==> src/rtl/seq_div_8by4_pkg.sv <==
// Shared constants and FSM state type for the sequential restoring divider.
package seq_div_8by4_pkg;

    typedef enum logic [1:0] {
        IDLE = 2'd0,
        CALC = 2'd1,
        FIN  = 2'd2
    } state_t;

    localparam int WN_DEF    = 8;
    localparam int WD_DEF    = 4;
    localparam int CNT_W_DEF = $clog2(WN_DEF + 1);

    // Step counter must hold the value WN itself, hence WN+1 codes.
    function automatic int cnt_w(input int wn);
        return $clog2(wn + 1);
    endfunction

endpackage

==> src/rtl/seq_div_8by4_div_step.sv <==
// One restoring-division step: shift in a dividend bit, trial-subtract the
// divisor with a ripple of full-adder cells, restore when the borrow fires.
module seq_div_8by4_div_step #(
    parameter int WD = 4
) (
    input  logic [WD-1:0] i_p,
    input  logic          i_bit,
    input  logic [WD-1:0] i_d,
    output logic [WD-1:0] o_p,
    output logic          o_q
);

    logic [WD:0]   w_a;
    logic [WD:0]   w_b;
    logic [WD-1:0] w_diff;
    logic [WD+1:0] w_c;

    // The partial remainder is always below D after a step, so only its low
    // WD bits are stored; the shifted value still needs WD+1 bits.
    assign w_a    = {i_p, i_bit};
    assign w_b    = ~{1'b0, i_d};
    assign w_c[0] = 1'b1;

    for (genvar i = 0; i <= WD; i++) begin : g_fa
        assign w_c[i+1] = (w_a[i] & w_b[i]) | (w_c[i] & (w_a[i] ^ w_b[i]));
        if (i < WD) begin : g_sum
            assign w_diff[i] = w_a[i] ^ w_b[i] ^ w_c[i];
        end
    end

    // Carry out of a + ~b + 1 means no borrow, i.e. the trial result is >= 0.
    assign o_q = w_c[WD+1];
    assign o_p = o_q ? w_diff : w_a[WD-1:0];

endmodule

==> src/rtl/seq_div_8by4.sv <==
// Sequential restoring divider: WN-bit dividend by WD-bit divisor, one
// quotient bit per clock, start/done handshake with divide-by-zero flag.
module seq_div_8by4
    import seq_div_8by4_pkg::*;
#(
    parameter int WN = WN_DEF,
    parameter int WD = WD_DEF
) (
    input  logic          i_clk,
    input  logic          i_rst,
    input  logic          i_start,
    input  logic [WN-1:0] i_n,
    input  logic [WD-1:0] i_d,
    output logic          o_busy,
    output logic          o_done,
    output logic [WN-1:0] o_q,
    output logic [WD-1:0] o_r,
    output logic          o_dz
);

    localparam int CW = cnt_w(WN);

    state_t        r_state;
    state_t        w_next;
    logic [WN-1:0] r_ns;
    logic [WD-1:0] r_p;
    logic [WD-1:0] r_d;
    logic [CW-1:0] r_cnt;
    logic [WN-1:0] r_q;
    logic [WD-1:0] r_r;
    logic          r_dz;

    logic [WD-1:0] w_p_next;
    logic          w_qbit;
    logic          w_accept;
    logic          w_last;

    seq_div_8by4_div_step #(.WD(WD)) u_step (
        .i_p   (r_p),
        .i_bit (r_ns[WN-1]),
        .i_d   (r_d),
        .o_p   (w_p_next),
        .o_q   (w_qbit)
    );

    assign w_accept = i_start && (r_state != CALC);
    assign w_last   = (r_state == CALC) && (r_cnt == CW'(1));

    always_ff @(posedge i_clk or posedge i_rst) begin
        if (i_rst) r_state <= IDLE;
        else       r_state <= w_next;
    end

    always_comb begin
        w_next = r_state;
        case (r_state)
            IDLE, FIN: begin
                if (i_start) w_next = (i_d != '0) ? CALC : FIN;
                else         w_next = IDLE;
            end
            CALC:    if (w_last) w_next = FIN;
            default: w_next = IDLE;
        endcase
    end

    always_comb begin
        o_busy = 1'b0;
        o_done = 1'b0;
        case (r_state)
            CALC:    o_busy = 1'b1;
            FIN:     o_done = 1'b1;
            default: ;
        endcase
    end

    // Dividend shift register doubles as the quotient register: each step
    // drops a dividend bit off the top and pushes a quotient bit in below.
    always_ff @(posedge i_clk or posedge i_rst) begin
        if (i_rst) begin
            r_ns  <= '0;
            r_p   <= '0;
            r_d   <= '0;
            r_cnt <= '0;
            r_q   <= '0;
            r_r   <= '0;
            r_dz  <= 1'b0;
        end else if (w_accept) begin
            r_ns  <= i_n;
            r_p   <= '0;
            r_d   <= i_d;
            r_cnt <= CW'(WN);
            if (i_d == '0) begin
                r_q  <= '1;
                r_r  <= i_n[WD-1:0];
                r_dz <= 1'b1;
            end
        end else if (r_state == CALC) begin
            r_ns  <= {r_ns[WN-2:0], w_qbit};
            r_p   <= w_p_next;
            r_cnt <= r_cnt - CW'(1);
            if (w_last) begin
                r_q  <= {r_ns[WN-2:0], w_qbit};
                r_r  <= w_p_next;
                r_dz <= 1'b0;
            end
        end
    end

    assign o_q  = r_q;
    assign o_r  = r_r;
    assign o_dz = r_dz;

endmodule

==> config.mk <==
export PLATFORM = ihp-sg13g2
export DESIGN_NAME = seq_div_8by4
export DESIGN_NICKNAME = d
export VERILOG_FILES = /design/src/rtl/seq_div_8by4_pkg.sv /design/src/rtl/seq_div_8by4_div_step.sv /design/src/rtl/seq_div_8by4.sv
export SDC_FILE = /design/constraint.sdc
export NUM_CORES = 1
export LEC_CHECK = 0
export ABC_CLOCK_PERIOD_IN_PS = 1700
export BUFFER_PORTS_ARGS = -buffer_cell sg13g2_buf_2
export CORE_MARGIN = 22
export CORE_UTILIZATION = 55
export CTS_CLUSTER_DIAMETER = 120
export DETAILED_ROUTE_END_ITERATION = 8
export PLACE_DENSITY = 0.8
export SLEW_MARGIN = 20
export SYNTH_ARGS = -nofsm -noshare
export SYNTH_HDL_FRONTEND = slang
export SYNTH_SLANG_ARGS = --single-unit
==> constraint.sdc <==
create_clock -name i_clk -period 1.7 [get_ports i_clk]
set_input_delay 0.085 -clock i_clk [delete_from_list [all_inputs] [get_ports i_clk]]
set_output_delay 0.085 -clock i_clk [all_outputs]
set_load 0.03 [all_outputs]
### Yosys cells after proc, flatten, opt, wreduce, memory -nomap -nowiden

Index checks and enable logic that the tools add are counted.

| storage, ports and cells | value |
|---|---|
| logic and storage cells | 73 |
| bits of input ports | 15 |
| bits in registers | 35 |
| output and inout port bits | 15 |

| cells by class | value |
|---|---|
| reduce and logical (&&, ||, !) cells | 9 |
| equal/unequal tests | 6 |
| $add $sub $neg | 1 |
| bitwise operators | 24 |
| muxes and demuxes | 25 |

Operator list:

| kind | number |
|---|---|
| $mux 8 | 6 |
| $mux 4 | 9 |
| $and 1x1->1 | 9 |
| $xor 1x1->1 | 8 |
| $mux 1 | 6 |
| $mux 2 | 3 |
| $not 4->5 | 1 |
| $or 1x1->1 | 5 |
| $eq 4x1->1 const B | 1 |
| $logic_not 4->1 | 1 |
| $ne 2x1->1 const B | 2 |
| $pmux 2 s2 | 1 |
| $reduce_bool 2->1 | 2 |
| $reduce_bool 4->1 | 1 |
| $sub 4x1->4 const B | 1 |
| $reduce_and 3->1 | 1 |
| $eq 2x1->1 const B | 1 |
| $eq 2x2->1 const B | 1 |
| $logic_and 1x1->1 | 2 |
| $logic_not 2->1 | 1 |
| $ne 2x2->1 const B | 1 |
| $reduce_or 2->1 | 1 |
| $not 1->1 | 1 |

### Longest topological paths before layout

Gate-level depths: netlist of run 1.

| depth | value |
|---|---|
| depth after elaboration | 15 |
| mapped depth | 7 |
| gate-level depth less buffers | 7 |

### By module

From an unflattened synthesis of run 1, not the netlist that was laid out.

| second synthesis, totals | value |
|---|---|
| cells, all modules | 195 |
| area total of the unflattened synthesis | 3,182.1 um2 |

Modules (own cells, without submodules):

| module | cells an instance | area each (um2) | seq. area each (um2) | instances |
|---|---|---|---|---|
| seq_div_8by4 | 159 | 2,819.3 | 1,714.6 | 1 |
| seq_div_8by4_div_step | 36 | 362.8 | 0.0 | 1 |

### Least setup slack after synthesis of run 1

No wires, ideal clock.

| path | value |
|---|---|
| path type | register -> register |
| start | register r_d[0] |
| end | register r_r[3], in the netlist o_r[3] |
| data required time | 1.578 ns |
| arrival time | 1.019 ns |
| library setup time | 0.122 ns |
| slack | 0.559 ns |
| period minus slack after synthesis | 1.141 ns |
| stages on the path, launching flop included | 7 |
| cell sequence | dfrbpq_1 > nor2b_2 > a21oi_2 > a221oi_1 > mux2_1 > mux2_1 > mux2_1 |

| on the way | value |
|---|---|
| word-level cells in the longest chain between the ends | 15 |
| elaborated cells between the ends (all ways) | 17 |
| classes of those cells | mux (4); bitwise (13) |

Ends and longest elaborated chain:

| what | RTL line | source |
|---|---|---|
| from (decl) | seq_div_8by4.sv:27 | `logic [WD-1:0] r_d;` |
| from (signal assigned) | seq_div_8by4.sv:90 | `r_d <= i_d;` |
| $not 4->5 * | seq_div_8by4_div_step.sv:21 | `assign w_b = ~{1'b0, i_d};` |
| $and 1x1->1 or $xor 1x1->1 (tied branches) | seq_div_8by4_div_step.sv:25 | `assign w_c[i+1] = (w_a[i] & w_b[i]) \| (w_c[i] & (w_a[i] ^ w_b[i]));` |
| $or 1x1->1 * | seq_div_8by4_div_step.sv:25 |  |
| $and 1x1->1 * | seq_div_8by4_div_step.sv:25 |  |
| $or 1x1->1 * | seq_div_8by4_div_step.sv:25 |  |
| $and 1x1->1 * | seq_div_8by4_div_step.sv:25 |  |
| $or 1x1->1 * | seq_div_8by4_div_step.sv:25 |  |
| $and 1x1->1 | seq_div_8by4_div_step.sv:25 |  |
| $or 1x1->1 | seq_div_8by4_div_step.sv:25 |  |
| $and 1x1->1 | seq_div_8by4_div_step.sv:25 |  |
| $or 1x1->1 | seq_div_8by4_div_step.sv:25 |  |
| $mux 4 * | seq_div_8by4_div_step.sv:33 | `assign o_p = o_q ? w_diff : w_a[WD-1:0];` |
| $mux 4 * | seq_div_8by4.sv:101 | `if (w_last) begin` |
| $mux 4 * | seq_div_8by4.sv:97 | `end else if (r_state == CALC) begin` |
| $mux 4 * | seq_div_8by4.sv:87 | `end else if (w_accept) begin` |
| to (signal assigned) | seq_div_8by4.sv:94 | `r_r <= i_n[WD-1:0];` |
| to (signal assigned) | seq_div_8by4.sv:103 | `r_r <= w_p_next;` |
| to (decl) | seq_div_8by4.sv:30 | `logic [WD-1:0] r_r;` |

Mark *: on every way between the ends. The rest lies on a longest branch, timed or not. The select of a mux whose other input is x is not followed.
A chain may end at the register's enable or synchronous reset.

### Final worst setup path of run 1

Ends and elaborated chain as after synthesis.

==> results.sh, run 1 <==
export IMPL_outcome="finished, final reports clean"
export IMPL_grt_use_total_pct=6.01
export IMPL_drt_antenna_violating_nets=0
export IMPL_routedWlPerCell_um=25.4
export IMPL_hold_buffers=0
export IMPL_synth_comb_area_leader="simple AND/OR/NAND/NOR gates"
export IMPL_finalMaxSlewViolations=0
export IMPL_cp_slowest_cell="dfrbpq_1"
export IMPL_avgViaCountPerCell=6.34
export IMPL_synth_area_per_cell_sq_um=16.9
export IMPL_gr_max_usage_layer="Metal2"
export IMPL_ir_worst_vdd_uv=8440
export IMPL_drv_fanout=0
export IMPL_diodes=0
export IMPL_reg2reg_depth=6
export IMPL_synth_mux_area_share_pct=5.24
export IMPL_cp_arrival_ns=1.41
export IMPL_port_buffers=29
export IMPL_grt_pass1_vias=1464
export IMPL_yosysTopAreaCellShare_pct=54.4
export IMPL_finalClockSkew_ns=0.00752
export IMPL_rsz0062_at_grt="no"
export IMPL_grt_start_max_net_pins=9
export IMPL_syn_nets=202
export IMPL_crit_type="reg -> reg"
export IMPL_drt_first_pass_iters=4
export IMPL_fin_nets=248
export IMPL_dp_hpwl_mm=4.82
export IMPL_rows=19
export IMPL_insertion_delay_ns=0.22
export IMPL_vias=1497
export IMPL_synth_compound_area_share_pct=14.5
export IMPL_mostFrequentLayoutCells="dfrbpq_1, inv_1, buf_2, o21ai_1, nand2_1"
export IMPL_startpoint_type="flip-flop"
export IMPL_synth_area_leaders="dfrbpq_1, o21ai_1, nand2_1"
export IMPL_yosys_warnings=1
export IMPL_post_place_ws_ns=0.412
export IMPL_layout_drive_gt1_share_pct=19.1
export IMPL_dieHeight_um=120
export IMPL_max_freq_mhz=765
export IMPL_setup_tns_final_ns=0
export IMPL_start_util_pct=58.3
export IMPL_die_x_um=120
export IMPL_coreArea_sq_mm=0.00541
export IMPL_drc=0
export IMPL_cp_buffers_inverters=0
export IMPL_grt_overflow=0
export IMPL_critical_path_max_stage_delay_ns=0.22
export IMPL_io_pins=30
export IMPL_synth_xor_area_share_pct=1.84
export IMPL_cp_num_cells=6
export IMPL_min_period_ns=1.31
export IMPL_hold_viol_final=0
export IMPL_period_share_pct=76.9
export IMPL_yosysSeqAreaShare_pct=54.4
export IMPL_antenna_found_initial=0
export IMPL_power_density_mw_per_mm2=949
export IMPL_cts_tree="done"
export IMPL_end_kind="flip-flop"
export IMPL_path_cells="nor2b_2 > a21oi_2 > a221oi_1 > mux2_1 > mux2_1 > mux2_1"
export IMPL_final_common_cell="dfrbpq_1"
export IMPL_cts_root_buf="buf_4"
export IMPL_tightest_slew_ns=0.293
export IMPL_grtUsagemetal3_pct=8.72
export IMPL_crit_top_cell="mux2_1"
export IMPL_synth_cell_types=28
export IMPL_hold_path_class="in -> reg"
export IMPL_use_metal4_pct=0.436
export IMPL_synth_cells=187
export IMPL_clockBufferDepth=2
export IMPL_synth_top_cell_by_area="dfrbpq_1"
export IMPL_min_path_cells=2
export IMPL_ys_ff_latch=35
export IMPL_drt_wl_total_mm=5.99
export IMPL_cts_setup_buffers=0
export IMPL_crit_path_max_fanout=4
export IMPL_syn_area_sq_mm=0.00315
export IMPL_area_growth_pct=14.3
export IMPL_cts_repair_resized=0
export IMPL_slew_limit_headroom_pct=88.3
export IMPL_grt_pass1_wl_mm=9.28
export IMPL_use_metal2_pct=15.8
export IMPL_clk_pin_slew_worst_paths_ns=0.04
export IMPL_clock_sinks=35
export IMPL_p_leak_nw=131
export IMPL_crit_family="multiplexers"
export IMPL_synth_simple_area_share_pct=17.8
export IMPL_layout_setup_ws_ns=0.392
export IMPL_cap_violations=0
export IMPL_die_area_sq_mm=0.0143
export IMPL_crit_required_ns=1.80
export IMPL_htreeDepth=3
export IMPL_numCtsBuffers=9
export IMPL_tapCellCount=0
export IMPL_setup_violations=0
export IMPL_drt_iter0_drc=92
export IMPL_gp_congestion=0.505
[cells in the mapped netlist]
cell type and n:
a21o_1 3, a21oi_1 2, a21oi_2 1, a221oi_1 3, a22oi_1 10, buf_1 3, buf_2 3, buf_4 1
dfrbpq_1 35, inv_1 24, mux2_1 8, mux2_2 1, nand2_1 24, nand2b_1 5, nand2b_2 1, nand3_1 5
nor2_1 9, nor2b_1 5, nor2b_2 1, nor3_1 4, nor3_2 1, nor4_1 2, nor4_2 2, o21ai_1 26
or2_1 3, or4_1 1, xnor2_1 3, xor2_1 1
[final timing paths]
kind	start	endpoint	slack (ns)
worst max-delay path	r_d[0]	o_r[3]	0.39
worst min-delay path	i_d[1]	r_d[1]	0.07
worst max register to register	r_d[0]	o_r[3]	0.39
worst min register to register	o_q[6]	o_q[6]	0.29
max in group asynchronous	i_rst	r_ns[3]	0.96
min in group asynchronous	i_rst	r_ns[0]	0.18
[where the power goes]
part / switching [mW] / total, mW / internal (mW)
combinational: 0.740 / 1.24 / 0.498
sequential: 0.162 / 1.79 / 1.63
clock: 0.190 / 0.393 / 0.202
total: 1.09 / 3.42 / 2.33
[final cells by class]
cell class                      count  area, sq um
Clock buffer                        9          131
Clock inverter                      5         27.2
Fill cell                         276         1810
Inverter                           24          131
Multi-Input combinational cell    121         1240
Sequential cell                    35         1710
Timing Repair Buffer               42          357
[logic make-up (layout without fill, tap and decap cells)]
| kind of cell | count (synthesis) | in the layout |
|---|---|---|
| simple gates | 63 | 63 |
| compound gates | 45 | 45 |
| flops | 35 | 35 |
| buf+inv | 31 | 80 |
| mux | 9 | 9 |
| xor+xnor | 4 | 4 |
[registers in the layout, summed over array words and instances, names as in the netlist]
| name | flops |
|---|---|
| r_state | 2 |
| r_d | 4 |
| o_q | 8 |
| o_r | 4 |
| r_p | 4 |
| o_dz | 1 |
| r_ns | 8 |
| r_cnt | 4 |
[through the flow]
step | cell area, sq um | hold slack (ns) | std cells | total power, mW | utilization (%)
6_report | 3610 | 0.0671 | 236 | 3.42 | 66.6
5_1_grt | 3610 | 0.0496 | 236 | 3.60 | 66.6
4_1_cts | 3610 | 0.0584 | 236 | 3.43 | 66.6
3_5_place_dp | 3450 | 0.277 | 222 | 3.03 | 63.7
3_3_place_gp | 3450 | 0.280 | 222 | 2.97 | 63.7
2_1_floorplan | 3150 | 0.197 | 187 | 2.66 | -
[layer usage]
metal / up-vias / part of all wire (%) / wire [um]
Metal1: 755 / - / -
Metal2: 676 / 53 / 3190
Metal4: 0 / 5.1 / 307
Metal3: 66 / 42 / 2490
Metal5: - / 0 / 0
[worst reg2reg max path, stage by stage, from the launching register on]
cell,delay [ns]
dfrbpq_1,0.22
nor2b_2,0.18
a21oi_2,0.13
a221oi_1,0.21
mux2_1,0.22
mux2_1,0.12
mux2_1,0.11
No activity file was read; power rests on OpenSTA's default activity.
==> run 2: changes to the inputs <==
--- a/config.mk
+++ b/config.mk
@@ -5,13 +5,14 @@
 export SDC_FILE = /design/constraint.sdc
 export NUM_CORES = 1
 export LEC_CHECK = 0
-export ABC_CLOCK_PERIOD_IN_PS = 1700
+export ABC_AREA = 1
+export ABC_CLOCK_PERIOD_IN_PS = 1100
 export BUFFER_PORTS_ARGS = -buffer_cell sg13g2_buf_2
 export CORE_MARGIN = 22
-export CORE_UTILIZATION = 55
+export CORE_UTILIZATION = 50
 export CTS_CLUSTER_DIAMETER = 120
 export DETAILED_ROUTE_END_ITERATION = 8
-export PLACE_DENSITY = 0.8
+export PLACE_DENSITY = 0.77
 export SLEW_MARGIN = 20
 export SYNTH_ARGS = -nofsm -noshare
 export SYNTH_HDL_FRONTEND = slang
==> constraint.sdc (replaced) <==
create_clock -name i_clk -period 1.1 [get_ports i_clk]
set_input_delay 0.055 -clock i_clk [delete_from_list [all_inputs] [get_ports i_clk]]
set_output_delay 0.055 -clock i_clk [all_outputs]
set_load 0.03 [all_outputs]
==> results.sh, run 2 <==
export IMPL_outcome="finished, final reports clean"
export IMPL_hold_viol_final=0
export IMPL_fill_cells=306
export IMPL_placedCellCount=241
export IMPL_drt_antenna_violating_nets=0
export IMPL_die_area_sq_mm=0.0148
export IMPL_grt_use_total_pct=5.45
export IMPL_p_leak_nw=158
export IMPL_yosys_top_cells_count="nand2_1, dfrbpq_1, inv_1"
export IMPL_ys_ff_latch=35
export IMPL_power_density_mw_per_mm2=1440
export IMPL_hold_end="r_d[3]"
export IMPL_hold_path_class="in -> reg"
export IMPL_rows=20
export IMPL_ir_worst_vdd_uv=8170
export IMPL_slew_limit_headroom_pct=91.0
export IMPL_synth_top_cell_by_area="dfrbpq_1"
export IMPL_fin_util_pct=62.2
export IMPL_startpoint_type="flip-flop"
export IMPL_numCtsBuffers=9
export IMPL_finalClockSkew_ns=0.00424
export IMPL_swShare_pct=31.5
export IMPL_die_x_um=122
export IMPL_grt_start_max_net_pins=9
export IMPL_clock_sinks=35
export IMPL_internal_power_mw=3.60
export IMPL_cap_violations=0
export IMPL_tapCellCount=0
export IMPL_area_growth_pct=20.7
export IMPL_drt_wl_total_mm=5.47
export IMPL_rsz0062_at_grt="yes"
export IMPL_period_share_pct=99.5
export IMPL_combPwrFrac_pct=35.7
export IMPL_drt_first_pass_iters=4
export IMPL_mostFrequentLayoutCells="nand2_1, dfrbpq_1, inv_1, buf_2, buf_1"
export IMPL_vias=1423
export IMPL_synth_flop_cell="dfrbpq_1"
export IMPL_synth_area_leaders="dfrbpq_1, nand2_1, inv_1"
export IMPL_diodes=0
export IMPL_yosysSeqAreaShare_pct=56.6
export IMPL_final_common_cell="nand2_1"
export IMPL_cp_arrival_ns=1.19
export IMPL_clk_pin_slew_worst_paths_ns=0.04
export IMPL_antenna_found_initial=0
export IMPL_fin_nets=274
export IMPL_synth_cells=195
export IMPL_start_util_pct=51.5
export IMPL_grt_pass1_vias=1437
export IMPL_insertion_delay_ns=0.22
export IMPL_r2r_slack_ns=0.005
export IMPL_drt_iter0_drc=51
export IMPL_crit_required_ns=1.19
export IMPL_reg2reg_to="o_r[0]"
export IMPL_coreArea_sq_mm=0.00588
export IMPL_p_total_mw=5.26
export IMPL_max_freq_mhz=913
export IMPL_grt_pass1_wl_mm=8.59
export IMPL_switchingPower_mw=1.66
export IMPL_crit_path_max_fanout=4
export IMPL_drc=0
export IMPL_syn_area_sq_mm=0.00303
export IMPL_layout_cells_non_filler=262
export IMPL_dieHeight_um=122
export IMPL_min_period_ns=1.09
export IMPL_r2r_start="r_d[1]"
export IMPL_seqPwrFrac_pct=52.8
export IMPL_clockBufferDepth=2
export IMPL_setup_violations=0
export IMPL_synth_most_common_cell="nand2_1"
export IMPL_grt_overflow=0
export IMPL_multi_input_area_sq_mm=0.00111
export IMPL_hold_start="i_d[3]"
export IMPL_seq_area_sq_mm=0.00172
export IMPL_routedWlPerCell_um=20.9
export IMPL_synth_cell_types=22
export IMPL_avgViaCountPerCell=5.43
export IMPL_cts_tree="done"
export IMPL_finalMaxSlewViolations=0
export IMPL_layout_drive_gt1_share_pct=22.9
export IMPL_syn_nets=210
export IMPL_dp_hpwl_mm=4.16
export IMPL_clock_power_share_pct=11.5
export IMPL_port_buffers=29
export IMPL_cts_root_buf="buf_4"
export IMPL_io_pins=30
export IMPL_drv_fanout=0
export IMPL_yosys_warnings=1
export IMPL_synth_area_per_cell_sq_um=15.5
export IMPL_end_kind="flip-flop"
export IMPL_crit_type="reg -> reg"
export IMPL_htreeDepth=3
export IMPL_yosysTopAreaCellShare_pct=56.6
export IMPL_min_path_cells=3
export IMPL_tightest_slew_ns=0.225
export IMPL_gp_congestion=0.487
export IMPL_reg2reg_depth=12
run 2: changes by cell type in the layout (fill, tap and decap cells not counted), sizes merged, moves of 5 or more:
cell,previous run,this run
inv,29,35
nand3,5,10
buf,51,64
nor2,9,21
o21ai,26,12
a21oi,3,8
nand2,24,55
mux2,9,1
run 2: power by group through the flow:
stage / registers (mW) / logic [mW] / clock network [mW]
after floorplan: 2.94 / 1.10 / 0
after global placement: 2.78 / 1.77 / 0
after detailed placement: 2.80 / 1.80 / 0
after CTS: 2.78 / 1.83 / 0.615
after global routing: 2.83 / 2.09 / 0.664
final: 2.78 / 1.88 / 0.605
run 2: cell families (layout without fill, tap and decap cells):
group	after synthesis	count (layout)	synth area share [%]
buffers and inverters	33	100	6.65
flip-flops	35	35	56.6
AO/OA/AOI/OAI	28	28	8.85
AND/OR/NAND/NOR	93	93	24.9
XOR/XNOR	5	5	2.40
multiplexers	1	1	0.599
run 2: worst max-delay path, stage by stage, from the launching register on:
cell,delay (ns)
dfrbpq_1,0.18
inv_2,0.04
nor2_2,0.04
o21ai_1,0.12
nand2_1,0.08
nand2_2,0.05
nand2_2,0.05
nand2_2,0.06
buf_1,0.08
nand2_1,0.05
nand2_1,0.03
nand3_1,0.09
a21oi_1,0.09
run 2: timing repair:
item	4_1_cts	5_1_grt
endpoints found under the setup margin	3	9
setup buffers	1	5
resized for setup	1	2
hold buffers	1	0
endpoints found under the hold margin	1	0
pin swaps	1	5
run 2: final cells by class:
type                       instances  share of cell area (%)
sequential                        35                    47.0
inverter                          30                    4.86
clock inverter                     5                   0.744
multi-input combinational        127                    30.5
timing repair buffer              56                    13.3
clock buffer                       9                    3.57
run 2: worst max-delay path by stage:
| stage | from | slack [ns] | to | depth (start not counted) |
|---|---|---|---|---|
| 2_1_floorplan | r_d[0] | 0.11 | o_r[3] | 12 |
| 3_3_place_gp | r_d[0] | 0.05 | r_p[3] | 12 |
| 3_5_place_dp | r_d[0] | -0.01 | o_r[3] | 12 |
| 4_1_cts | r_ns[7] | 0.002 | o_r[3] | 10 |
| 5_1_grt | r_d[1] | -0.08 | o_r[2] | 12 |
| 6_report | r_d[1] | 0.005 | o_r[0] | 12 |
run 2: metrics by stage:
step                setup TNS (ns)  hold WS (ns)  setup slack [ns]  area, sq um
global route                -0.584       0.00288           -0.0818         3660
detailed placement         -0.0245         0.234           -0.0113         3430
CTS                              0       0.00235           0.00217         3620
floorplan                        0         0.154             0.106         3030
finish                           0        0.0227           0.00516         3660
global placement                 0         0.230            0.0485         3430
run 2: metal layers:
metal	GRT usage (%)	up-vias	routed length [um]	part of all wire, %
Metal5	0	-	0	0
Metal4	0	0	121	2.2
Metal3	8.54	23	2350	43
Metal2	14.0	618	3000	55
Metal1	-	782	-	-
